`src/rtl/dll_digital_loop_filter_pkg.sv`:
```
// Shared types and the saturating code-step helper for the DLL loop filter.
package dll_pkg;

   typedef enum logic [1:0] {DEC_HOLD = 2'd0, DEC_UP = 2'd1, DEC_DN = 2'd2} dec_t;

   typedef struct packed {
      logic        blocked;
      logic [31:0] code;
   } step_t;

   // Codes are carried at 32 bits so one helper serves any CODE_W below 32.
   function automatic step_t sat_step(input logic [31:0] code, input dec_t dec,
                                      input logic [31:0] max);
      step_t s;
      s.blocked = 1'b0;
      s.code    = code;
      case (dec)
         DEC_UP:  if (code >= max)   s.blocked = 1'b1; else s.code = code + 32'd1;
         DEC_DN:  if (code == 32'd0) s.blocked = 1'b1; else s.code = code - 32'd1;
         default: ;
      endcase
      return s;
   endfunction

endpackage

```
`src/rtl/dll_digital_loop_filter_if.sv`:
```
// Control/status bundle between the loop filter and its PD / delay-line environment.
interface dll_digital_loop_filter_if #(parameter int CODE_W = 8);
   import dll_pkg::*;

   logic              en;
   logic              pd_q;
   logic              load;
   logic [CODE_W-1:0] load_val;
   logic [CODE_W-1:0] delay_code;
   dec_t              dec;
   logic              code_update;
   logic              sat_hi;
   logic              sat_lo;
   logic              lock;

   modport master (output en, pd_q, load, load_val,
                   input  delay_code, dec, code_update, sat_hi, sat_lo, lock);
   modport slave  (input  en, pd_q, load, load_val,
                   output delay_code, dec, code_update, sat_hi, sat_lo, lock);
endinterface

```
`src/rtl/dll_digital_loop_filter_lock.sv`:
```
// Lock detector: counts consecutive reversal/hold vs same-direction decisions.
module dll_lock_detect
   import dll_pkg::*;
#(
   parameter int LOCK_CNT = 4
) (
   input  logic clk,
   input  logic rst_n,
   input  logic clr,
   input  logic dec_valid,
   input  dec_t dec,
   output logic lock
);

   localparam int            CW      = $clog2(LOCK_CNT + 1);
   localparam logic [CW-1:0] CNT_MAX = CW'(LOCK_CNT);

   logic [CW-1:0] rev_cnt, same_cnt, rev_nxt, same_nxt;
   logic          have_dir, is_same;
   dec_t          last_dir;

   // HOLD is treated like a reversal: the loop is sitting on the edge.
   always_comb begin
      is_same  = (dec != DEC_HOLD) && (!have_dir || dec == last_dir);
      rev_nxt  = '0;
      same_nxt = '0;
      if (is_same) same_nxt = (same_cnt == CNT_MAX) ? same_cnt : same_cnt + 1'b1;
      else         rev_nxt  = (rev_cnt  == CNT_MAX) ? rev_cnt  : rev_cnt  + 1'b1;
   end

   always_ff @(posedge clk or negedge rst_n) begin
      if (!rst_n) begin
         rev_cnt  <= '0;
         same_cnt <= '0;
         have_dir <= 1'b0;
         last_dir <= DEC_HOLD;
         lock     <= 1'b0;
      end else if (clr) begin
         rev_cnt  <= '0;
         same_cnt <= '0;
         have_dir <= 1'b0;
         last_dir <= DEC_HOLD;
         lock     <= 1'b0;
      end else if (dec_valid) begin
         rev_cnt  <= rev_nxt;
         same_cnt <= same_nxt;
         if (dec != DEC_HOLD) begin
            last_dir <= dec;
            have_dir <= 1'b1;
         end
         if (rev_nxt == CNT_MAX)       lock <= 1'b1;
         else if (same_nxt == CNT_MAX) lock <= 1'b0;
      end
   end

endmodule

```
`src/rtl/dll_digital_loop_filter.sv`:
```
// DLL loop filter: majority vote over WIN_LEN PD samples steps a saturating delay code.
module dll_digital_loop_filter
   import dll_pkg::*;
#(
   parameter int CODE_W    = 8,
   parameter int INIT_CODE = 128,
   parameter int WIN_LEN   = 8,
   parameter int LOCK_CNT  = 4
) (
   input logic                 clk,
   input logic                 rst_n,
   dll_digital_loop_filter_if.slave bus
);

   localparam int                  WW       = $clog2(WIN_LEN);
   localparam int                  VW       = WW + 2;
   localparam logic [CODE_W-1:0]   CODE_MAX = '1;
   localparam logic [WW-1:0]       WIN_LAST = WW'(WIN_LEN - 1);
   localparam logic signed [VW-1:0] ONE     = 1;

   logic [WW-1:0]        win_cnt;
   logic signed [VW-1:0] vote, vote_nxt;
   logic [CODE_W-1:0]    code_q;
   dec_t                 dec_q, dec_nxt;
   logic                 upd_q, sat_hi_q, sat_lo_q, decide, lock_w;
   step_t                step;

   always_comb begin
      vote_nxt = bus.pd_q ? vote + ONE : vote - ONE;
      dec_nxt  = DEC_HOLD;
      if (vote_nxt[VW-1])      dec_nxt = DEC_DN;
      else if (vote_nxt != '0) dec_nxt = DEC_UP;
      step   = sat_step(32'(code_q), dec_nxt, 32'(CODE_MAX));
      decide = bus.en && !bus.load && (win_cnt == WIN_LAST);
   end

   always_ff @(posedge clk or negedge rst_n) begin
      if (!rst_n) begin
         code_q   <= CODE_W'(INIT_CODE);
         dec_q    <= DEC_HOLD;
         upd_q    <= 1'b0;
         sat_hi_q <= 1'b0;
         sat_lo_q <= 1'b0;
         win_cnt  <= '0;
         vote     <= '0;
      end else if (bus.load) begin
         code_q   <= bus.load_val;
         upd_q    <= 1'b0;
         sat_hi_q <= 1'b0;
         sat_lo_q <= 1'b0;
         win_cnt  <= '0;
         vote     <= '0;
      end else if (!bus.en) begin
         // partial window is thrown away; code, dec and flags hold
         upd_q   <= 1'b0;
         win_cnt <= '0;
         vote    <= '0;
      end else if (decide) begin
         code_q   <= step.code[CODE_W-1:0];
         dec_q    <= dec_nxt;
         upd_q    <= 1'b1;
         sat_hi_q <= step.blocked && (dec_nxt == DEC_UP);
         sat_lo_q <= step.blocked && (dec_nxt == DEC_DN);
         win_cnt  <= '0;
         vote     <= '0;
      end else begin
         upd_q   <= 1'b0;
         win_cnt <= win_cnt + 1'b1;
         vote    <= vote_nxt;
      end
   end

   dll_lock_detect #(.LOCK_CNT(LOCK_CNT)) u_lock (
      .clk       (clk),
      .rst_n     (rst_n),
      .clr       (bus.load),
      .dec_valid (decide),
      .dec       (dec_nxt),
      .lock      (lock_w)
   );

   assign bus.delay_code  = code_q;
   assign bus.dec         = dec_q;
   assign bus.code_update = upd_q;
   assign bus.sat_hi      = sat_hi_q;
   assign bus.sat_lo      = sat_lo_q;
   assign bus.lock        = lock_w;

endmodule

```
`src/flat_wrapper.sv`:
```
// flat-port wrapper written by rule: the top's interface ports become plain ports
module dll_digital_loop_filter_flat import dll_pkg::*;
#(
   parameter int CODE_W    = 8,
   parameter int INIT_CODE = 128,
   parameter int WIN_LEN   = 8,
   parameter int LOCK_CNT  = 4
)
  (clk, rst_n, bus_en, bus_pd_q, bus_load, bus_load_val, bus_delay_code, bus_dec, bus_code_update, bus_sat_hi, bus_sat_lo, bus_lock);
  dll_digital_loop_filter_if #(.CODE_W(CODE_W)) bus_i ();
  input logic clk;
  input logic rst_n;
  input wire logic [$bits(bus_i.en)-1:0] bus_en;
  input wire logic [$bits(bus_i.pd_q)-1:0] bus_pd_q;
  input wire logic [$bits(bus_i.load)-1:0] bus_load;
  input wire logic [$bits(bus_i.load_val)-1:0] bus_load_val;
  output wire logic [$bits(bus_i.delay_code)-1:0] bus_delay_code;
  output wire logic [$bits(bus_i.dec)-1:0] bus_dec;
  output wire logic [$bits(bus_i.code_update)-1:0] bus_code_update;
  output wire logic [$bits(bus_i.sat_hi)-1:0] bus_sat_hi;
  output wire logic [$bits(bus_i.sat_lo)-1:0] bus_sat_lo;
  output wire logic [$bits(bus_i.lock)-1:0] bus_lock;
  assign bus_i.en = bus_en;
  assign bus_i.pd_q = bus_pd_q;
  assign bus_i.load = bus_load;
  assign bus_i.load_val = bus_load_val;
  assign bus_delay_code = bus_i.delay_code;
  assign bus_dec = bus_i.dec;
  assign bus_code_update = bus_i.code_update;
  assign bus_sat_hi = bus_i.sat_hi;
  assign bus_sat_lo = bus_i.sat_lo;
  assign bus_lock = bus_i.lock;
  dll_digital_loop_filter #(.CODE_W(CODE_W), .INIT_CODE(INIT_CODE), .WIN_LEN(WIN_LEN), .LOCK_CNT(LOCK_CNT)) u_core (.clk(clk), .rst_n(rst_n), .bus(bus_i));
endmodule
```
`config.mk`:
```
export PLATFORM = ihp-sg13g2
export DESIGN_NAME = dll_digital_loop_filter_flat
export DESIGN_NICKNAME = d
export VERILOG_FILES = /design/src/rtl/dll_digital_loop_filter_pkg.sv /design/src/rtl/dll_digital_loop_filter_if.sv /design/src/rtl/dll_digital_loop_filter_lock.sv /design/src/rtl/dll_digital_loop_filter.sv /design/src/flat_wrapper.sv
export SDC_FILE = /design/constraint.sdc
export NUM_CORES = 1
export LEC_CHECK = 0
export BUFFER_PORTS_ARGS = -buffer_cell sg13g2_buf_2
export CAP_MARGIN = 0
export CORE_MARGIN = 24
export CORE_UTILIZATION = 52
export DETAILED_ROUTE_END_ITERATION = 8
export GPL_TIMING_DRIVEN = 0
export PLACE_DENSITY = 0.77
export SYNTH_ARGS = -nofsm -noshare
export SYNTH_HDL_FRONTEND = slang
export SYNTH_SLANG_ARGS = --single-unit
```
`constraint.sdc`:
```
create_clock -name clk -period 1.6 [get_ports clk]
set_clock_uncertainty 0.15 [all_clocks]
set_input_delay 0.32 -clock clk [delete_from_list [all_inputs] [get_ports clk]]
set_output_delay 0.32 -clock clk [all_outputs]
set_load 0.02 [all_outputs]
```
==> reports/metrics.yaml, run 1 <==
status: "finished with violations"
violations: "setup timing"
synthMuxAreaShare: 0.0176
finalSetupViolCount: 8
path_class: "reg -> reg"
grt_pass1_vias: 1812
rr_endpoint: "u_core.bus.delay_code[7]"
yosys.area.top_type: "dfrbpq_1"
dp_hpwl_um: 4670
wl_metal4_um: 383
syn_nets: 226
avgViaCountPerCell: 6.29
wl_per_cell_um: 24.0
cts_buffer_depth: 2
finalSetupTns_ns: -0.229
pin_count: 27
crit_family: "simple AND/OR/NAND/NOR gates"
core.rowCount: 20
ys_ff_latch: 31
route.detailed.drc: 0
cts_max_level: 3
floorplan.die.width_um: 128
grt_usage: 0.0605
period_share: 1.05
final_nets: 303
pwr_density_cell_nw_per_um2: 450
dr.pass1.iters: 4
netlist_area_um2: 3290
path_depth: 11
stdcell_area_um2: 4040
drive_gt1_frac: 0.204
synthFlopType: "dfrbpq_1"
die_h_um: 128
synth_top_area_frac: 0.461
multi_input_area_um2: 1660
start_util: 0.550
r2r_setup_slack_ns: -0.08
numCtsBuffers: 9
crit_fanout: 7
max_freq_ghz: 0.594
fin_util: 0.675
synth_simple_gate_area_frac: 0.271
slowest_delay_ns: 0.25
critPathBufInv: 7
hold_buffers: 0
insertion_delay_ns: 0.22
area_delta_synth_final_pct: 22.7
numClockSinks: 31
p_leak_nw: 145
cp_data_arrival_time_ns: 1.64
worstRegToRegCells: 11
clk_pin_slew_ns: 0.04
endpoint_kind: "register"
hold_viol_final: 0
timing.final.crit_period_ns: 1.68
worst_slack_ns: -0.0832
placed_cell_area_um2: 3610
ys_seq_area_frac: 0.461
vias: 1817
ir_drop_v: 0.00229
antenna_found_initial: 0
worst_pin_slew_ns: 0.271
metal2_length_um: 3450
grt_setup_unrepaired: "yes"
seq_area_um2: 1530
avgSynthCellArea_um2: 15.5
drt-total-wl_um: 6920
fillers: 292
io_buffers: 26
grt_pass1_wl_um: 10800
fp.dieArea_um2: 16300
worstPathRequired_ns: 1.55
drt_iter0_markers: 121
path_common_cell: "buf_1"
synth_commonest_cells: "dfrbpq_1, nor2_1, o21ai_1"
dr_wl_metal3_um: 3090
tapCellCount: 0
slew_viol_final: 0
whs_ns: 0.152
drv_fanout: 0
worstHoldStart: "u_core.bus.sat_lo"
synth_comb_area_leader: "simple AND/OR/NAND/NOR gates"
cts_tree: "built"
relSlewSlack: 0.892
root_buffer: "buf_4"
hold_depth: 2
cp-start-kind: "register"
grt.overflow.total: 0
min_to: "u_core.bus.sat_lo"
core_area_um2: 5990
postRouteAntennaNets: 0
netlist_instances: 213
cp_slowest_cell: "dfrbpq_1"
grt_max_degree: 9
dp_slack_ns: -0.542
worstPathCellList: "and4_2, nand4_1, buf_1, buf_1, buf_1, buf_1, buf_1, buf_1, buf_1, nor4_2, nor3_1"
gp_congestion: 0.500
synth_compound_area_frac: 0.155
netlist_top_cells_area: "dfrbpq_1, o21ai_1, nor2_1"
num_antenna_cells: 0
worstReg2RegStart: "u_core.bus.delay_code[2]"
maxCapViolCount: 0
synth_cell_types: 31
synth.most_common_cell: "dfrbpq_1"
synth-xor-area-share: 0.0529
ys_warn_count: 1
hold_class: "reg -> reg"
-- layout by cell type, fill, tap and decap left out, types with 6 or more instances in the layout --
cell type,synthesis,layout
a21oi_1,11,10
buf_4,0,9
nand2b_1,8,8
xnor2_1,7,7
nand2_1,14,14
nor2_1,30,30
buf_2,0,31
dfrbpq_1,31,26
nor2b_1,7,7
nor3_1,9,9
inv_1,12,13
buf_1,4,38
o21ai_1,25,25
and2_1,6,6
-- worst max path at each step --
| stage | start | end | slack (ns) |
|---|---|---|---|
| floorplan | bus_pd_q | u_core.bus.delay_code[0] | -0.04 |
| global placement | bus_pd_q | u_core.bus.delay_code[0] | -0.34 |
| detailed placement | bus_pd_q | u_core.bus.delay_code[5] | -0.54 |
| CTS | u_core.vote[1] | u_core.bus.delay_code[5] | 0.01 |
| global route | u_core.bus.delay_code[2] | u_core.bus.delay_code[7] | -0.16 |
| finish | u_core.bus.delay_code[2] | u_core.bus.delay_code[7] | -0.08 |
-- metrics by stage --
| step | cells | total power (W) |
|---|---|---|
| after floorplan | 213 | 0.00131 |
| after global placement | 239 | 0.00139 |
| after detailed placement | 250 | 0.00140 |
| after CTS | 280 | 0.00181 |
| after global routing | 289 | 0.00190 |
| final | 289 | 0.00182 |
-- cell type report --
type                    count  area share
inverters                  12      0.0162
flip-flops and latches     31       0.378
plain buffers               5      0.0130
repair buffers             67       0.148
clock inverters             1     0.00135
multi-input cells         164       0.411
clock buffers               9      0.0323
-- sequential cells by signal (all words and copies together), names as in the netlist --
register,flops
u_core.bus.code_update,1
u_core.bus.dec,2
u_core.bus.delay_code,8
u_core.bus.sat_hi,1
u_core.bus.sat_lo,1
u_core.u_lock.have_dir,1
u_core.u_lock.last_dir,2
u_core.u_lock.lock,1
u_core.u_lock.rev_cnt,3
u_core.u_lock.same_cnt,3
u_core.vote,5
u_core.win_cnt,3
-- report_power, final --
part           internal [W]  switching (W)
clock              0.000207       0.000177
sequential          0.00111      0.0000480
combinational      0.000127       0.000155
total               0.00144       0.000380
-- layer usage --
metal | track usage | part of all wire
Metal2 | 0.153 | 0.50
Metal3 | 0.0952 | 0.45
Metal4 | 0 | 0.055
Metal5 | 0 | 0
-- timing repair --
| action | in CTS | in global routing |
|---|---|---|
| resized for setup | 14 | 8 |
| endpoints found under the setup margin | 16 | 14 |
| setup buffers | 22 | 13 |
| pin swaps | 7 | 15 |
-- tightest hold or removal path: stages, from the launching register on --
cell	delay, ns
dfrbpq_1	0.18
nand3b_1	0.05
o21ai_1	0.04
-- kinds of logic after synthesis --
family,Yosys count
mux,3
flops,31
xor+xnor,12
compound gates,50
simple gates,99
buf+inv,18
Note: power is estimated with default switching activity, not from simulation.
==> run 2: changes to the inputs <==
PLACE_DENSITY = unset   (was 0.77)
PLACE_DENSITY_LB_ADDON = 0.05   (was unset)
RECOVER_POWER = 25   (was unset)
==> run 2 against run 1 <==
The run still ends with setup timing unresolved; combinational power is 2% lower; total power increased by 0.21%; utilization is 0.79 points lower; first-iteration DRC count up 7.4%; register-to-register slack better by 0.08 ns; final cell count down 2.8%; cell area shrank 1.2%; sequential cell count stayed put; worst setup slack better by 0.069 ns; largest cell class unchanged; highest routed layer unchanged.
==> reports/metrics.yaml, run 2 (synthesis results as in run 1) <==
final_common_cell: "buf_1"
dp_slack_ns: -0.410
post-place-cells: 250
slew_viol_final: 0
hold_buffers: 0
cts_tree: "built"
seq_power_share: 0.633
route.detailed.drc: 0
power_frac_comb: 0.152
hold_viol_final: 0
drt_iter0_markers: 130
final_nets: 295
fp.dieArea_um2: 16300
worst_pin_slew_ns: 0.233
antenna_found_initial: 0
ir_drop_v: 0.00407
worst_slack_ns: -0.0143
p_sw_w: 0.000382
violations: "setup timing"
crit_fanout: 7
final_cell_mix: "buf_1, nor2_1, buf_2"
pwr_density_cell_nw_per_um2: 457
grt.overflow.total: 0
avgViaCountPerCell: 6.34
hold_class: "in -> reg"
cts_buffer_depth: 2
clk_pin_slew_ns: 0.04
grt_pass1_vias: 1675
floorplan.die.width_um: 128
relSlewSlack: 0.907
sw_frac_of_total: 0.210
grt_max_degree: 9
multi_input_area_um2: 1660
io_buffers: 26
rr_endpoint: "u_core.u_lock.same_cnt[1]"
core_area_um2: 5990
largest_reg_flops: 8
final_cells: 281
cp_data_arrival_time_ns: 1.57
min_to: "u_core.bus.delay_code[7]"
p_int_w: 0.00144
worstHoldStart: "bus_load_val[7]"
drt-total-wl_um: 6880
timing.final.crit_period_ns: 1.61
dp_hpwl_um: 5010
numCtsBuffers: 9
vias: 1781
p_leak_nw: 144
pin_count: 27
worstPathRequired_ns: 1.56
finalSetupViolCount: 1
numClockSinks: 31
gp_congestion: 0.517
core.rowCount: 20
status: "finished with violations"
pwr-share-clk: 0.215
die_h_um: 128
worstRegToRegCells: 9
fillers: 318
power_w: 0.00182
dr.pass1.iters: 4
hold_depth: 3
path_class: "in -> reg"
period_share: 1.01
tapCellCount: 0
seq_area_um2: 1530
num_antenna_cells: 0
finalSetupTns_ns: -0.0143
grt_pass1_wl_um: 10600
wl_per_cell_um: 24.5
max_freq_ghz: 0.619
drv_fanout: 0
cts_max_level: 3
postRouteAntennaNets: 0
start_util: 0.550
maxCapViolCount: 0
fin_util: 0.667
grt_setup_unrepaired: "yes"
root_buffer: "buf_4"
worstReg2RegStart: "u_core.vote[3]"
endpoint_kind: "register"
drive_gt1_frac: 0.217
cp-start-kind: "input pin"
grt_usage: 0.0595
r2r_setup_slack_ns: 0
area_delta_synth_final_pct: 21.3
insertion_delay_ns: 0.23
[run 2: changes by cell type in the layout (fill, tap and decap cells not counted), moves of 2 or more]
cell / change
dfrbpq_1: -2
buf_2: -4
dfrbpq_2: +2
buf_1: -6
buf_4: +2
[run 2: metrics by stage]
stage          area [µm²]  hold slack (ns)
6_report             3990            0.152
5_1_grt              3990            0.130
4_1_cts              3880            0.144
3_5_place_dp         3610            0.152
3_3_place_gp         3530            0.130
2_1_floorplan        3290            0.118
[run 2: repair_timing]
item                       CTS  global route
setup buffers               13            12
resized for setup           14            10
hold endpoints to repair     0             0
setup endpoints to repair   15            14
cloned                       0             0
pin swaps                    8            19
[run 2: layout make-up]
class	count	area share
clock inverter	1	0.00136
inverter	12	0.0168
clock buffer	9	0.0327
sequential	31	0.383
timing repair buffer	60	0.139
buffer	4	0.0114
multi-input combinational	164	0.416
[run 2: layer usage]
layer   track usage  part of all wire  wire (µm)  up-vias
Metal1            -                 -          -      901
Metal2        0.155              0.54       3720      818
Metal3       0.0896              0.42       2890       62
Metal4     0.000873             0.041        281        0
Metal5            0                 0          0        -
[run 2: how the worst max path moves through the flow]
stage | start | to | slack, ns
after detailed placement | bus_pd_q | u_core.u_lock.same_cnt[1] | -0.41
after CTS | u_core.vote[1] | u_core.u_lock.same_cnt[1] | 0.01
after floorplan | bus_pd_q | u_core.bus.delay_code[0] | -0.04
final | bus_pd_q | u_core.u_lock.same_cnt[1] | -0.01
after global routing | u_core.vote[3] | u_core.u_lock.same_cnt[1] | -0.08
after global placement | bus_pd_q | u_core.u_lock.same_cnt[1] | -0.32
[run 2: power by group through the flow]
| stage | logic, W | registers, W | clock network (W) |
|---|---|---|---|
| final | 0.000277 | 0.00115 | 0.000392 |
| after detailed placement | 0.000245 | 0.00116 | 0 |
| after global placement | 0.000233 | 0.00116 | 0 |
| after CTS | 0.000264 | 0.00115 | 0.000405 |
| after floorplan | 0.000139 | 0.00117 | 0 |
| after global routing | 0.000304 | 0.00116 | 0.000437 |
[run 2: critical path, cell delays in order]
cell     delay (ns)
buf_2          0.09
nor4_2         0.19
a22oi_1        0.14
xnor2_1        0.13
buf_4          0.13
mux2_2         0.18
o21ai_1        0.09
buf_2          0.11
o21ai_1        0.07
a21o_1         0.11
==> run 3: changes to the inputs <==
CORE_UTILIZATION = 57   (was 52)
clock period = 1.85 ns   (was 1.6 ns; I/O delays follow)
==> run 3 against run 2 <==
The flow now finishes without violations; critical path depth rose by 2; non-clock buffer count down 14; die area fell by 5.5%; first-iteration DRC count fell by 50%; cell area is 4.3% lower; count of clock-buffer cells in the layout is the same; total power down 15%; final cell count fell by 5.0%; worst hold slack improved by 0.00058 ns; sequential power fell by 14%.
==> reports/metrics.yaml, run 3 (synthesis results as in run 1) <==
timing.final.crit_period_ns: 1.76
dp_hpwl_um: 4790
worstPathRequired_ns: 1.79
root_buffer: "buf_4"
drt_iter0_markers: 65
wl_per_cell_um: 23.3
worst_slack_ns: 0.0948
pin_count: 27
worst_pin_slew_ns: 0.256
io_buffers: 26
final_common_cell: "dfrbpq_1"
largest_reg_flops: 8
numCtsBuffers: 9
fin_util: 0.702
drt-total-wl_um: 6230
cts_buffer_depth: 2
path_class: "reg -> reg"
p_leak_nw: 121
status: "finished, final reports clean"
numClockSinks: 31
grt_usage: 0.0592
fillers: 268
final_cells: 267
endpoint_kind: "register"
die_h_um: 124
dr.pass1.iters: 4
hold_viol_final: 0
insertion_delay_ns: 0.22
post-place-cells: 250
final_nets: 281
critPathBufInv: 5
drv_fanout: 0
hold_buffers: 0
start_util: 0.605
gp_congestion: 0.521
slew_viol_final: 0
cts_max_level: 3
grt.overflow.total: 0
relSlewSlack: 0.898
period_share: 0.949
core_area_um2: 5450
finalSetupViolCount: 0
core.rowCount: 19
route.detailed.drc: 0
tapCellCount: 0
grt_pass1_wl_um: 10400
maxCapViolCount: 0
grt_max_degree: 9
postRouteAntennaNets: 0
avgViaCountPerCell: 6.27
num_antenna_cells: 0
final_cell_mix: "dfrbpq_1, nor2_1, buf_2"
cp_slowest_cell: "dfrbpq_1"
ir_drop_v: 0.00249
crit_family: "buffers and inverters"
area_delta_synth_final_pct: 16.0
grt_pass1_vias: 1717
cp-start-kind: "register"
fp.dieArea_um2: 15400
slowest_delay_ns: 0.19
crit_fanout: 8
drive_gt1_frac: 0.172
vias: 1674
stdcell_area_um2: 3820
floorplan.die.width_um: 124
placed_cell_area_um2: 3610
max_freq_ghz: 0.570
antenna_found_initial: 0
cts_tree: "built"
cp_data_arrival_time_ns: 1.69
worstPathCellList: "buf_8, buf_2, and3_1, a22oi_1, xnor2_1, buf_4, or4_1, a21oi_2, buf_8, buf_4, o21ai_1, o21ai_1"
clk_pin_slew_ns: 0.04
pwr_density_cell_nw_per_um2: 405
hold_class: "reg -> reg"
dp_slack_ns: -0.370
==> run 3: routing by layer <==
layer	GRT usage	part of all wire	wire, µm	up-vias
Metal1	-	-	-	880
Metal2	0.154	0.53	3290	749
Metal3	0.0899	0.43	2700	43
Metal4	0	0.038	234	2
Metal5	0	0.0011	7	-
==> run 3: layout make-up <==
| cell class | count | area (µm²) | share of cell area |
|---|---|---|---|
| Timing Repair Buffer | 44 | 381 | 0.0997 |
| Multi-Input combinational cell | 164 | 1640 | 0.430 |
| Clock buffer | 9 | 131 | 0.0342 |
| Sequential cell | 31 | 1520 | 0.397 |
| Clock inverter | 1 | 5.44 | 0.00142 |
| Buffer | 6 | 76.2 | 0.0199 |
| Inverter | 12 | 65.3 | 0.0171 |
==> run 3: path summary, 6_finish.rpt <==
check	start	endpoint	slack (ns)	cells after the start
setup reg to reg	u_core.vote[0]	u_core.bus.delay_code[4]	0.09	12
hold reg to reg	u_core.bus.sat_lo	u_core.bus.sat_lo	0.15	2
setup / recovery	u_core.vote[0]	u_core.bus.delay_code[4]	0.09	12
max in group asynchronous	rst_n	u_core.u_lock.rev_cnt[2]	0.85	3
hold / removal	u_core.bus.sat_lo	u_core.bus.sat_lo	0.15	2
min in group asynchronous	rst_n	u_core.bus.delay_code[3]	0.36	2
==> run 3: power by group <==
part	switching, W	total, W	internal, W
Combinational	0.000124	0.000223	0.0000994
Sequential	0.0000400	0.000994	0.000954
Clock	0.000152	0.000331	0.000179
==> run 3: tightest hold or removal path, stage by stage, from the launching register on <==
cell and delay, ns:
dfrbpq_1 0.18, nand3b_1 0.05, o21ai_1 0.04
==> run 3: metrics by stage <==
| stage | hold slack [ns] | setup TNS (ns) | power [W] |
|---|---|---|---|
| floorplan | 0.118 | 0 | 0.00113 |
| global placement | 0.129 | -0.976 | 0.00120 |
| detailed placement | 0.145 | -2.49 | 0.00121 |
| CTS | 0.157 | 0 | 0.00155 |
| global route | 0.175 | -0.0306 | 0.00162 |
| finish | 0.152 | 0 | 0.00155 |
==> run 3: what timing repair did <==
item                                    4_1_cts  5_1_grt
endpoints found under the setup margin        7        9
pin swaps                                     1        4
setup buffers                                 1        6
resized for setup                             4        2
